$ cat src/rtl/coherence_bus_ctrl_if.sv
// coherence_bus_ctrl_if: per-core cache request/snoop lines and the shared RAM port
// Ports (slave = controller side, master = caches + RAM side):
//   iREN/iaddr, dREN/dWEN/daddr/dstore, cctrans/ccwrite  : core requests and snoop replies
//   iwait/iload, dwait/dload                             : per-word handshake and returned data
//   ccwait/ccinv/ccsnoopaddr                             : snoop broadcast to non-owning cores
//   ramREN/ramWEN/ramaddr/ramstore, ramload/ramstate     : single shared RAM port
interface coherence_bus_ctrl_if #(parameter int NCPU = 2);
  logic [NCPU-1:0] iREN, dREN, dWEN, cctrans, ccwrite;
  logic [NCPU-1:0] iwait, dwait, ccwait, ccinv;
  logic [NCPU-1:0][31:0] iaddr, daddr, dstore, iload, dload, ccsnoopaddr;
  logic ramREN, ramWEN;
  logic [31:0] ramaddr, ramstore, ramload;
  logic [1:0] ramstate;
  modport slave (
    input iREN, dREN, dWEN, cctrans, ccwrite, iaddr, daddr, dstore, ramload, ramstate,
    output iwait, dwait, ccwait, ccinv, iload, dload, ccsnoopaddr, ramREN, ramWEN, ramaddr, ramstore
  );
  modport master (
    output iREN, dREN, dWEN, cctrans, ccwrite, iaddr, daddr, dstore, ramload, ramstate,
    input iwait, dwait, ccwait, ccinv, iload, dload, ccsnoopaddr, ramREN, ramWEN, ramaddr, ramstore
  );
endinterface

$ cat src/rtl/coherence_bus_ctrl.sv
// coherence_bus_ctrl: round-robin memory controller and snoop-bus arbiter for NCPU cores
// Ports:
//   CLK  : system clock, rising edge
//   RST  : asynchronous active-high reset
//   bus  : coherence_bus_ctrl_if.slave carrying core requests, snoop lines and the RAM port
module coherence_bus_ctrl #(
  parameter int NCPU = 2,
  parameter int WORDS = 2
) (
  input logic CLK,
  input logic RST,
  coherence_bus_ctrl_if.slave bus
);
  localparam int OW = $clog2(NCPU);
  localparam int WB = $clog2(WORDS);
  localparam int WW = WB > 0 ? WB : 1;
  localparam logic [1:0] ACCESS = 2'd2;
  localparam logic [31:0] BMASK = ~((32'd1 << (WB + 2)) - 32'd1);
  typedef enum logic [2:0] {IDLE, SNOOP, SNOOPWAIT, FLUSH, RAMRD, RAMWR, IFETCH} state_t;
  state_t state, nxt;
  logic [OW-1:0] owner, resp, rr_ptr, sel, rsel, idx;
  logic [WW-1:0] wcnt;
  logic found, rfound, acc, blk, snp, last;
  logic [31:0] base, waddr;
  assign acc = bus.ramstate == ACCESS;
  assign blk = state inside {FLUSH, RAMRD, RAMWR};
  assign snp = state inside {SNOOP, SNOOPWAIT, FLUSH, RAMRD};
  assign last = acc && (state == IFETCH || (blk && wcnt == WW'(WORDS - 1)));
  assign base = bus.daddr[owner] & BMASK;
  assign waddr = base + (32'(wcnt) << 2);
  // Scan from rr_ptr with wraparound for the next owner; responder is the lowest non-owner flushing core
  always_comb begin
    found = 1'b0;
    sel = '0;
    idx = '0;
    rfound = 1'b0;
    rsel = '0;
    for (int i = 0; i < NCPU; i++) begin
      idx = OW'((int'(rr_ptr) + i) % NCPU);
      if (!found && (bus.iREN[idx] || bus.dREN[idx] || bus.dWEN[idx])) begin
        found = 1'b1;
        sel = idx;
      end
    end
    for (int j = 0; j < NCPU; j++) begin
      if (!rfound && j != int'(owner) && bus.cctrans[j]) begin
        rfound = 1'b1;
        rsel = OW'(j);
      end
    end
  end
  always_comb begin
    nxt = state;
    case (state)
      IDLE: nxt = !found ? IDLE : bus.dWEN[sel] ? RAMWR : bus.dREN[sel] ? SNOOP : IFETCH;
      SNOOP: nxt = SNOOPWAIT;
      SNOOPWAIT: nxt = rfound ? FLUSH : RAMRD;
      default: nxt = last ? IDLE : state;
    endcase
  end
  always_ff @(posedge CLK or posedge RST) begin
    if (RST) begin
      state <= IDLE;
      owner <= '0;
      resp <= '0;
      rr_ptr <= '0;
      wcnt <= '0;
    end else begin
      state <= nxt;
      if (state == IDLE && found) owner <= sel;
      if (state == SNOOPWAIT) resp <= rsel;
      // any state change clears the counter, so every data phase starts at word 0
      if (nxt != state) wcnt <= '0;
      else if (acc && blk) wcnt <= wcnt + 1'b1;
      if (last) rr_ptr <= owner == OW'(NCPU - 1) ? '0 : owner + 1'b1;
    end
  end
  always_comb begin
    bus.iwait = '1;
    bus.dwait = '1;
    bus.ccwait = '0;
    bus.ccinv = '0;
    bus.ccsnoopaddr = '0;
    bus.iload = '0;
    bus.dload = '0;
    bus.ramREN = 1'b0;
    bus.ramWEN = 1'b0;
    bus.ramaddr = '0;
    bus.ramstore = '0;
    if (snp) begin
      for (int j = 0; j < NCPU; j++) begin
        if (j != int'(owner)) begin
          bus.ccwait[j] = 1'b1;
          bus.ccinv[j] = bus.ccwrite[owner];
          bus.ccsnoopaddr[j] = base;
        end
      end
    end
    case (state)
      FLUSH: begin
        // Modified block goes to RAM and straight to the requester in the same beat
        bus.ramWEN = 1'b1;
        bus.ramaddr = waddr;
        bus.ramstore = bus.dstore[resp];
        bus.dload[owner] = bus.dstore[resp];
        bus.ccsnoopaddr[resp] = waddr;
        bus.dwait[owner] = !acc;
        bus.dwait[resp] = !acc;
      end
      RAMRD: begin
        bus.ramREN = 1'b1;
        bus.ramaddr = waddr;
        bus.dload[owner] = bus.ramload;
        bus.dwait[owner] = !acc;
      end
      RAMWR: begin
        bus.ramWEN = 1'b1;
        bus.ramaddr = waddr;
        bus.ramstore = bus.dstore[owner];
        bus.dwait[owner] = !acc;
      end
      IFETCH: begin
        bus.ramREN = 1'b1;
        bus.ramaddr = bus.iaddr[owner];
        bus.iload[owner] = bus.ramload;
        bus.iwait[owner] = !acc;
      end
      default: ;
    endcase
  end
endmodule

$ cat src/flat_wrapper.sv
// flat-port wrapper written by rule: the top's interface ports become plain ports
module coherence_bus_ctrl_flat 
#(
  parameter int NCPU = 2,
  parameter int WORDS = 2
)
  (CLK, RST, bus_iREN, bus_dREN, bus_dWEN, bus_cctrans, bus_ccwrite, bus_iaddr, bus_daddr, bus_dstore, bus_ramload, bus_ramstate, bus_iwait, bus_dwait, bus_ccwait, bus_ccinv, bus_iload, bus_dload, bus_ccsnoopaddr, bus_ramREN, bus_ramWEN, bus_ramaddr, bus_ramstore);
  coherence_bus_ctrl_if #(.NCPU(NCPU)) bus_i ();
  input logic CLK;
  input logic RST;
  input wire logic [$bits(bus_i.iREN)-1:0] bus_iREN;
  input wire logic [$bits(bus_i.dREN)-1:0] bus_dREN;
  input wire logic [$bits(bus_i.dWEN)-1:0] bus_dWEN;
  input wire logic [$bits(bus_i.cctrans)-1:0] bus_cctrans;
  input wire logic [$bits(bus_i.ccwrite)-1:0] bus_ccwrite;
  input wire logic [$bits(bus_i.iaddr)-1:0] bus_iaddr;
  input wire logic [$bits(bus_i.daddr)-1:0] bus_daddr;
  input wire logic [$bits(bus_i.dstore)-1:0] bus_dstore;
  input wire logic [$bits(bus_i.ramload)-1:0] bus_ramload;
  input wire logic [$bits(bus_i.ramstate)-1:0] bus_ramstate;
  output wire logic [$bits(bus_i.iwait)-1:0] bus_iwait;
  output wire logic [$bits(bus_i.dwait)-1:0] bus_dwait;
  output wire logic [$bits(bus_i.ccwait)-1:0] bus_ccwait;
  output wire logic [$bits(bus_i.ccinv)-1:0] bus_ccinv;
  output wire logic [$bits(bus_i.iload)-1:0] bus_iload;
  output wire logic [$bits(bus_i.dload)-1:0] bus_dload;
  output wire logic [$bits(bus_i.ccsnoopaddr)-1:0] bus_ccsnoopaddr;
  output wire logic [$bits(bus_i.ramREN)-1:0] bus_ramREN;
  output wire logic [$bits(bus_i.ramWEN)-1:0] bus_ramWEN;
  output wire logic [$bits(bus_i.ramaddr)-1:0] bus_ramaddr;
  output wire logic [$bits(bus_i.ramstore)-1:0] bus_ramstore;
  assign bus_i.iREN = bus_iREN;
  assign bus_i.dREN = bus_dREN;
  assign bus_i.dWEN = bus_dWEN;
  assign bus_i.cctrans = bus_cctrans;
  assign bus_i.ccwrite = bus_ccwrite;
  assign bus_i.iaddr = bus_iaddr;
  assign bus_i.daddr = bus_daddr;
  assign bus_i.dstore = bus_dstore;
  assign bus_i.ramload = bus_ramload;
  assign bus_i.ramstate = bus_ramstate;
  assign bus_iwait = bus_i.iwait;
  assign bus_dwait = bus_i.dwait;
  assign bus_ccwait = bus_i.ccwait;
  assign bus_ccinv = bus_i.ccinv;
  assign bus_iload = bus_i.iload;
  assign bus_dload = bus_i.dload;
  assign bus_ccsnoopaddr = bus_i.ccsnoopaddr;
  assign bus_ramREN = bus_i.ramREN;
  assign bus_ramWEN = bus_i.ramWEN;
  assign bus_ramaddr = bus_i.ramaddr;
  assign bus_ramstore = bus_i.ramstore;
  coherence_bus_ctrl #(.NCPU(NCPU), .WORDS(WORDS)) u_core (.CLK(CLK), .RST(RST), .bus(bus_i));
endmodule
$ cat config.mk
export PLATFORM = ihp-sg13g2
export DESIGN_NAME = coherence_bus_ctrl_flat
export DESIGN_NICKNAME = d
export VERILOG_FILES = /design/src/rtl/coherence_bus_ctrl_if.sv /design/src/rtl/coherence_bus_ctrl.sv /design/src/flat_wrapper.sv
export SDC_FILE = /design/constraint.sdc
export NUM_CORES = 1
export LEC_CHECK = 0
export BUFFER_PORTS_ARGS = -buffer_cell sg13g2_buf_2
export CORE_UTILIZATION = 26
export CTS_BUF_LIST = sg13g2_buf_8
export CTS_CLUSTER_SIZE = 5
export DETAILED_ROUTE_END_ITERATION = 12
export SLEW_MARGIN = 20
export SYNTH_ARGS = -nofsm -noshare
export SYNTH_HDL_FRONTEND = slang
export SYNTH_SLANG_ARGS = --single-unit
export TNS_END_PERCENT = 10
$ cat constraint.sdc
create_clock -name CLK -period 2.5 [get_ports CLK]
set_input_delay 0.375 -clock CLK [delete_from_list [all_inputs] [get_ports CLK]]
set_output_delay 0.375 -clock CLK [all_outputs]
set_load 0.01 [all_outputs]
==> results of run 1 <==
placed cells by master, fill, tap and decap left out:
cell type and instances:
sg13g2_buf_4 1, sg13g2_nand2_1 99, sg13g2_mux2_1 36, sg13g2_nand2b_2 1, sg13g2_or3_1 2, sg13g2_and4_1 1
sg13g2_buf_2 497, sg13g2_inv_1 7, sg13g2_a22oi_1 33, sg13g2_a21o_1 35, sg13g2_nand2b_1 91, sg13g2_or2_1 4
sg13g2_tielo 4, sg13g2_o21ai_1 105, sg13g2_nor4_1 1, sg13g2_nand3_1 5, sg13g2_dfrbpq_1 7, sg13g2_a21oi_1 40
sg13g2_buf_8 4, sg13g2_nor2b_1 5, sg13g2_nor3_2 1, sg13g2_nor2_2 2, sg13g2_nand4_1 1, sg13g2_a21oi_2 30
sg13g2_buf_1 97, sg13g2_inv_4 2, sg13g2_nor2_1 72, sg13g2_nand3b_1 3, sg13g2_nor3_1 4, sg13g2_and2_1 100
sg13g2_nor4_2 2
cells in the mapped netlist:
cell type / instances
sg13g2_nor2_1: 72
sg13g2_inv_4: 2
sg13g2_a21oi_1: 40
sg13g2_nand2b_1: 91
sg13g2_nor2_2: 2
sg13g2_or3_1: 2
sg13g2_tielo: 1
sg13g2_a22oi_1: 33
sg13g2_nand3b_1: 3
sg13g2_nor3_1: 4
sg13g2_nand3_1: 5
sg13g2_inv_1: 6
sg13g2_buf_16: 1
sg13g2_mux2_1: 36
sg13g2_nor4_1: 1
sg13g2_buf_8: 16
sg13g2_or2_1: 4
sg13g2_nor2b_1: 5
sg13g2_dfrbpq_1: 7
sg13g2_nand2_1: 99
sg13g2_nor3_2: 1
sg13g2_buf_1: 21
sg13g2_buf_4: 19
sg13g2_buf_2: 24
sg13g2_nand2b_2: 1
sg13g2_nand4_1: 1
sg13g2_and2_1: 100
sg13g2_a21o_1: 35
sg13g2_a21oi_2: 30
sg13g2_nor4_2: 2
sg13g2_o21ai_1: 105
sg13g2_and4_1: 1
metrics by stage:
step	hold WS (ns)	power, mW	instances	utilization
floorplan	0.398	3.02	773	-
global placement	0.375	4.45	1288	0.401
detailed placement	0.385	4.47	1288	0.401
CTS	0.392	4.61	1292	0.404
global route	0.419	5.00	1292	0.404
finish	0.386	4.63	1292	0.404
how the worst max path moves through the flow:
| stage | start | endpoint | slack, ns |
|---|---|---|---|
| 3_3_place_gp | u_core.owner | bus_ramstore[31] | 0.59 |
| 5_1_grt | u_core.owner | bus_ramaddr[27] | 0.29 |
| 6_report | u_core.owner | bus_ramstore[31] | 0.42 |
| 2_1_floorplan | u_core.state[1] | bus_ccinv[0] | 1.22 |
| 3_5_place_dp | u_core.owner | bus_ramstore[31] | 0.56 |
| 4_1_cts | u_core.owner | bus_ramstore[31] | 0.41 |
power groups by stage:
stage / Combinational [mW] / Sequential [mW] / Clock [mW]
6_report: 4.22 / 0.288 / 0.122
4_1_cts: 4.20 / 0.288 / 0.122
3_5_place_dp: 4.18 / 0.288 / 0
2_1_floorplan: 2.77 / 0.244 / 0
3_3_place_gp: 4.16 / 0.288 / 0
5_1_grt: 4.57 / 0.297 / 0.131
per-layer routing:
layer / part of all wire / up-vias
Metal1: - / 3618
Metal4: 0.026 / 0
Metal5: 0 / -
Metal2: 0.49 / 3382
Metal3: 0.48 / 188
layout make-up:
type	count	area, um^2	area share
multi-input combinational	673	6540	0.532
clock buffer	3	70.8	0.00576
clock inverter	1	5.44	0.000443
inverter	8	54.4	0.00443
timing repair buffer	596	5250	0.427
tie	4	29.0	0.00236
sequential	7	343	0.0279
sequential cells by signal, indices dropped and copies added (netlist names):
signal	count
u_core.resp	1
u_core.state	3
u_core.wcnt	1
u_core.rr_ptr	1
u_core.owner	1
logic make-up after synthesis:
| logic type | count (synthesis) |
|---|---|
| compound gates | 243 |
| buf+inv | 89 |
| flops | 7 |
| mux | 36 |
| other cells | 1 |
| simple gates | 394 |
==> metrics.log, run 1 <==
[metrics] global-route usage over all layers: 0.106
[metrics] number of cells produced by synthesis: 770
[metrics] vias in the first global route: 7156
[metrics] transition time at the pin with the least slew margin: 0.457 ns
[metrics] Worst setup EP type: primary output
[metrics] Syn-to-layout area delta: 53.4%
[metrics] Routed Metal3 length: 18300 um
[metrics] layer with the highest usage after global routing: Metal2
[metrics] share of the clock period used by the worst path: 0.833
[metrics] worst hold path stage count: 1
[metrics] Design Area, Final: 0.0123 mm^2
[metrics] proportion of synthesized chip area in sequential cells: 0.0428
[metrics] outcome: finished clean
[metrics] total count of max-transition violations in the final report: 0
[metrics] WL/cell: 29.5 um
[metrics] clock skew after layout: 0.00150 ns
[metrics] number of hold buffers added after cts: 0
[metrics] RR Endpoint: u_core.rr_ptr
[metrics] clock network fraction of total power: 0.026
[metrics] cell family with the largest share of critical-path delay: buffers and inverters
[metrics] power density over cell area: 377 mW/mm^2
[metrics] clk sinks: 7
[metrics] internal power component: 2.11 mW
[metrics] detailed placement HPWL: 33600 um
[metrics] global-route wire length before repair: 54300 um
[metrics] minimum clock period: 2.08 ns
[metrics] sort of element at the start of the critical path: flip-flop
[metrics] Reg clk slew, reported paths: 0.02 ns
[metrics] fraction of power consumed by combinational cells: 0.911
[metrics] ranking of synthesized cells by area: sg13g2_o21ai_1 12%, sg13g2_and2_1 11%, sg13g2_nand2b_1 10%
[metrics] number of setup violations in the final report: 0
[metrics] area share of the leading cell type in the synthesized netlist: 0.119
[metrics] worst hold-check path type: flip-flop to flip-flop
[metrics] Metal2 usage: 0.252
[metrics] Relative slew margins: 0.818
[metrics] post-synthesis compound-gate area fraction: 0.319
[metrics] XOR/XNOR Fraction of Synth Area: 0
[metrics] CTS HTree Levels: 1
[metrics] post-layout net count: 1531
[metrics] number of cells upsized or downsized after cts: 0
[metrics] library cell with the largest summed area after synthesis: sg13g2_o21ai_1
[metrics] via-per-instance ratio: 5.56
[metrics] TritonCTS clock tree: built
[metrics] area enclosed by the die boundary: 0.0443 mm^2
[metrics] Crit Path Max Fanout: 8
[metrics] initial DRC count: 355
[metrics] pre-CTS setup slack: 0.559 ns
[metrics] Buf/Inv on CP: 5
[metrics] Metal4 Track Usage GR: 0.000399
[metrics] Clk Tree Root Cell: sg13g2_buf_8
[metrics] antenna violations before repair: 0
[metrics] Peak VDD IR: 10200 uV
[metrics] unrepaired setup endpoints after global routing: false
[metrics] clock buffer depth: 2
[metrics] wire length the detailed router placed on Metal2: 18800 um
[metrics] reg-to-reg slack, setup: 1.34 ns
[metrics] slowest library cell on the worst path: sg13g2_dfrbpq_1
[metrics] count of buffers from port buffering: 493
[metrics] Detail Route Antenna Nets: 0
[metrics] number of distinct library cells after synthesis: 32
[metrics] chip width: 211 um
[metrics] path length in cells of the critical path: 7
[metrics] worst-case reg-to-reg path depth: 4
[metrics] max-fanout violation count: 0
[metrics] startpoint of the worst register-to-register path: u_core.state[2]
[metrics] remaining routing DRC violations: 0
[metrics] final weighted congestion in routability-driven placement: 0.642
[metrics] num tapcells: 0
[metrics] largest family of logic cells by synthesized area: simple AND/OR/NAND/NOR gates
[metrics] leakage: 1200 nW
[metrics] die span in y: 211 um
[metrics] Clock Latency Late Sink: 0.12 ns
[metrics] Yosys warning total: 1
[metrics] WP data required: 2.12 ns
[metrics] Metal3 demand-to-capacity share in global routing: 0.180
[metrics] f_max: 0.480 GHz
[metrics] final setup slack of the worst path: 0.417 ns
[metrics] IO Count: 504
[metrics] critical path, cell by cell: buf_1 -> buf_1 -> buf_1 -> buf_1 -> mux2_1 -> a21o_1 -> buf_2
[metrics] global route overflow: 0
[metrics] switching share of power: 0.544
[metrics] WL final: 38100 um
[metrics] longest individual stage delay on the worst path: 0.28 ns
[metrics] routed vias: 7188
[metrics] net switching power: 2.52 mW
[metrics] share of synthesized cell area in and, or, nand and nor gates: 0.416
[metrics] Syn Std Cell Area: 0.00801 mm^2
[metrics] maximum number of pins on one net before global-route repair: 9
[metrics] detailed-routed wire length on Metal4: 999 um
[metrics] hold violation count in the final report: 0
[metrics] share of post-route cells with drive strength above 1: 0.418
[metrics] Fillers: 2090
[metrics] register bit count reported by yosys: 7
[metrics] number of post-CTS setup repair buffers: 0
[metrics] placement row count: 46
[metrics] portion of netlist area occupied by mux cells: 0.0815
[metrics] most frequent cell on the critical path: sg13g2_buf_1
[metrics] total cell area at the placement stage: 0.0122 mm^2
[metrics] Hold Startpoint: u_core.rr_ptr
[metrics] core area: 0.0305 mm^2
[metrics] number of diodes: 0
[metrics] class of the most critical setup path: flip-flop to primary output
[metrics] hold worst-path end: u_core.rr_ptr
[metrics] Max-Cap Viols: 0
[metrics] Initial DRT Pass Iterations: 4
[metrics] Starting Density: 0.263
[metrics] Inserted Clock Buffers: 3
[metrics] sum of negative setup slack: 0 ns
[metrics] part of the total power dissipated in sequential elements: 0.062
[metrics] worst path arrival time: 1.71 ns
[metrics] average cell area after synthesis: 10.4 um^2
(Power assumes the default switching activity.)
==> inputs of run 2 (changes only) <==
==> constraint.sdc (replaced) <==
create_clock -name CLK -period 2.08 [get_ports CLK]
set_input_delay 0.312 -clock CLK [delete_from_list [all_inputs] [get_ports CLK]]
set_output_delay 0.312 -clock CLK [all_outputs]
set_load 0.01 [all_outputs]
==> metrics.log, run 2 (synthesis results as in run 1) <==
[metrics] clock buffer depth: 2 (unchanged)
[metrics] initial DRC count: 432 (+22%)
[metrics] cell family with the largest share of critical-path delay: buffers and inverters
[metrics] Initial DRT Pass Iterations: 4 (unchanged)
[metrics] WP data required: 1.77 ns (-0.35 ns)
[metrics] Routed Metal3 length: 18400 um (+0.30%)
[metrics] max reg flops: 3 (unchanged)
[metrics] area enclosed by the die boundary: 0.0443 mm^2 (unchanged)
[metrics] num tapcells: 0 (unchanged)
[metrics] TritonCTS clock tree: built
[metrics] wire length the detailed router placed on Metal2: 18600 um (-1.2%)
[metrics] Max-Cap Viols: 0 (unchanged)
[metrics] count of buffers from port buffering: 493 (unchanged)
[metrics] maximum number of pins on one net before global-route repair: 9 (unchanged)
[metrics] share of post-route cells with drive strength above 1: 0.420 (+0.00177)
[metrics] core area: 0.0305 mm^2 (unchanged)
[metrics] Detail Route Antenna Nets: 0 (unchanged)
[metrics] die span in y: 211 um (unchanged)
[metrics] Reg clk slew, reported paths: 0.02 ns (about the same)
[metrics] clock network fraction of total power: 0.026 (about the same)
[metrics] leakage: 1190 nW (-0.72%)
[metrics] number of hold buffers added after cts: 0 (unchanged)
[metrics] IO Count: 504 (unchanged)
[metrics] routed vias: 7223 (+0.49%)
[metrics] sum of negative setup slack: 0 ns (unchanged)
[metrics] worst path arrival time: 1.61 ns (-0.10 ns)
[metrics] outcome: finished clean
[metrics] pre-CTS setup slack: 0.292 ns (-0.267 ns)
[metrics] global route overflow: 0 (unchanged)
[metrics] net switching power: 3.04 mW (+21%)
[metrics] minimum clock period: 1.93 ns
[metrics] power density over cell area: 453 mW/mm^2 (+20%)
[metrics] global-route wire length before repair: 54300 um (about the same)
[metrics] longest individual stage delay on the worst path: 0.26 ns (-0.02 ns)
[metrics] Syn-to-layout area delta: 55.6%
[metrics] Crit Path Max Fanout: 8 (unchanged)
[metrics] sort of element at the start of the critical path: flip-flop
[metrics] Worst setup EP type: primary output
[metrics] Peak VDD IR: 5860 uV (-42%)
[metrics] Relative slew margins: 0.844 (+0.0263)
[metrics] worst hold-check path type: flip-flop to flip-flop
[metrics] total count of max-transition violations in the final report: 0 (unchanged)
[metrics] detailed-routed wire length on Metal4: 1410 um (+41%)
[metrics] clk sinks: 7 (unchanged)
[metrics] number of diodes: 0 (unchanged)
[metrics] WL final: 38400 um (+0.60%)
[metrics] hold violation count in the final report: 0 (unchanged)
[metrics] WL/cell: 29.3 um (-0.63%)
[metrics] largest reg by FF count: u_core.state
[metrics] detailed placement HPWL: 34000 um (+1.2%)
[metrics] clock skew after layout: 0.00105 ns (-0.000455 ns)
[metrics] Power Total: 5.65 mW (+22%)
[metrics] internal power component: 2.61 mW (+24%)
[metrics] part of the total power dissipated in sequential elements: 0.061 (about the same)
[metrics] vias in the first global route: 7248 (+1.3%)
[metrics] slowest library cell on the worst path: sg13g2_nor2_2
[metrics] critical path, cell by cell: buf_1 -> nand2b_2 -> nor2_2 -> buf_8 -> buf_1 -> a21oi_2 -> nor2_1 -> buf_2
[metrics] Final Non-Filler Cells: 1308 (+1.2%)
[metrics] class of the most critical setup path: flip-flop to primary output
[metrics] Starting Density: 0.263 (unchanged)
[metrics] placement row count: 46 (unchanged)
[metrics] remaining routing DRC violations: 0 (unchanged)
[metrics] antenna violations before repair: 0 (unchanged)
[metrics] number of setup violations in the final report: 0 (unchanged)
[metrics] share of the clock period used by the worst path: 0.926
[metrics] f_max: 0.519 GHz
[metrics] final core occ: 0.409 (+0.00584)
[metrics] CTS HTree Levels: 1 (unchanged)
[metrics] FF/Latch Area: 343 um^2 (unchanged)
[metrics] number of placed cells counting well taps: 1304 (+1.2%)
[metrics] switching share of power: 0.538 (-0.00615)
[metrics] number of post-CTS setup repair buffers: 0 (unchanged)
[metrics] leading cell type in the layout, fill and taps excluded: sg13g2_buf_2
[metrics] Buf/Inv on CP: 4 (-1)
[metrics] transition time at the pin with the least slew margin: 0.391 ns (-0.0659 ns)
[metrics] number of cells upsized or downsized after cts: 0 (unchanged)
[metrics] area of the multi-input gates: 0.00654 mm^2 (unchanged)
[metrics] fraction of power consumed by combinational cells: 0.913 (+0.002)
[metrics] final setup slack of the worst path: 0.154 ns (-0.263 ns)
[metrics] via-per-instance ratio: 5.52 (-0.74%)
[metrics] top library cells by usage in the layout, fill and taps aside: 501 x sg13g2_buf_2, 105 x sg13g2_o21ai_1, 104 x sg13g2_buf_1
[metrics] Inserted Clock Buffers: 3 (unchanged)
[metrics] Clk Tree Root Cell: sg13g2_buf_8
[metrics] unrepaired setup endpoints after global routing: false
[metrics] final weighted congestion in routability-driven placement: 0.632 (-1.5%)
[metrics] Fillers: 2076 (-0.67%)
[metrics] max-fanout violation count: 0 (unchanged)
[metrics] most frequent cell on the critical path: sg13g2_buf_1
[metrics] chip width: 211 um (unchanged)
[metrics] global-route usage over all layers: 0.107 (+0.000808)
[metrics] Clock Latency Late Sink: 0.12 ns (about the same)
[metrics] post-layout net count: 1547 (+1.0%)
==> run 2: cell count changes in the layout (fill, tap and decap cells not counted) <==
cell	change
sg13g2_buf_2	+4
sg13g2_buf_8	+2
sg13g2_buf_1	+7
sg13g2_buf_4	+3
==> run 2: worst reg2reg max path: stages, from the launching register on <==
cell,delay (ns)
sg13g2_dfrbpq_1,0.19
sg13g2_inv_1,0.06
sg13g2_buf_1,0.16
sg13g2_buf_1,0.23
sg13g2_buf_1,0.20
sg13g2_mux2_1,0.13
==> run 2: worst paths after layout <==
kind	start	to	slack (ns)	cells past startpoint
setup / recovery	u_core.state[2]	bus_dload[56]	0.15	8
hold / removal	u_core.rr_ptr	u_core.rr_ptr	0.37	1
setup reg to reg	u_core.owner	u_core.rr_ptr	0.99	5
hold reg to reg	u_core.rr_ptr	u_core.rr_ptr	0.37	1
max in group asynchronous	RST	u_core.state[1]	1.51	2
min in group asynchronous	RST	u_core.owner	0.54	2
==> run 2: power by group through the flow <==
| stage | logic (mW) | clock network [mW] | registers [mW] |
|---|---|---|---|
| 2_1_floorplan | 3.33 | 0 | 0.293 |
| 3_3_place_gp | 5.10 | 0 | 0.343 |
| 3_5_place_dp | 5.12 | 0 | 0.346 |
| 4_1_cts | 5.15 | 0.147 | 0.343 |
| 5_1_grt | 5.59 | 0.156 | 0.353 |
| 6_report | 5.16 | 0.146 | 0.343 |
==> run 2: metal layers <==
layer | vias to the layer above | share of wire | global-route usage
Metal5 | - | 0.000026 | 0
Metal4 | 2 | 0.037 | 0.00220
Metal3 | 193 | 0.48 | 0.182
Metal2 | 3376 | 0.48 | 0.251
Metal1 | 3652 | - | -
==> run 2: final cells by class <==
| type | instances | area share |
|---|---|---|
| Sequential cell | 7 | 0.0275 |
| Multi-Input combinational cell | 673 | 0.524 |
| Clock buffer | 3 | 0.00567 |
| Timing Repair Buffer | 612 | 0.435 |
| Clock inverter | 1 | 0.000436 |
| Tie cell | 4 | 0.00233 |
| Inverter | 8 | 0.00436 |
==> run 2: per-stage QoR <==
step,hold WS (ns),instance area [um^2]
2_1_floorplan,0.398,8040
3_3_place_gp,0.368,12400
3_5_place_dp,0.371,12400
4_1_cts,0.378,12500
5_1_grt,0.403,12500
6_report,0.374,12500
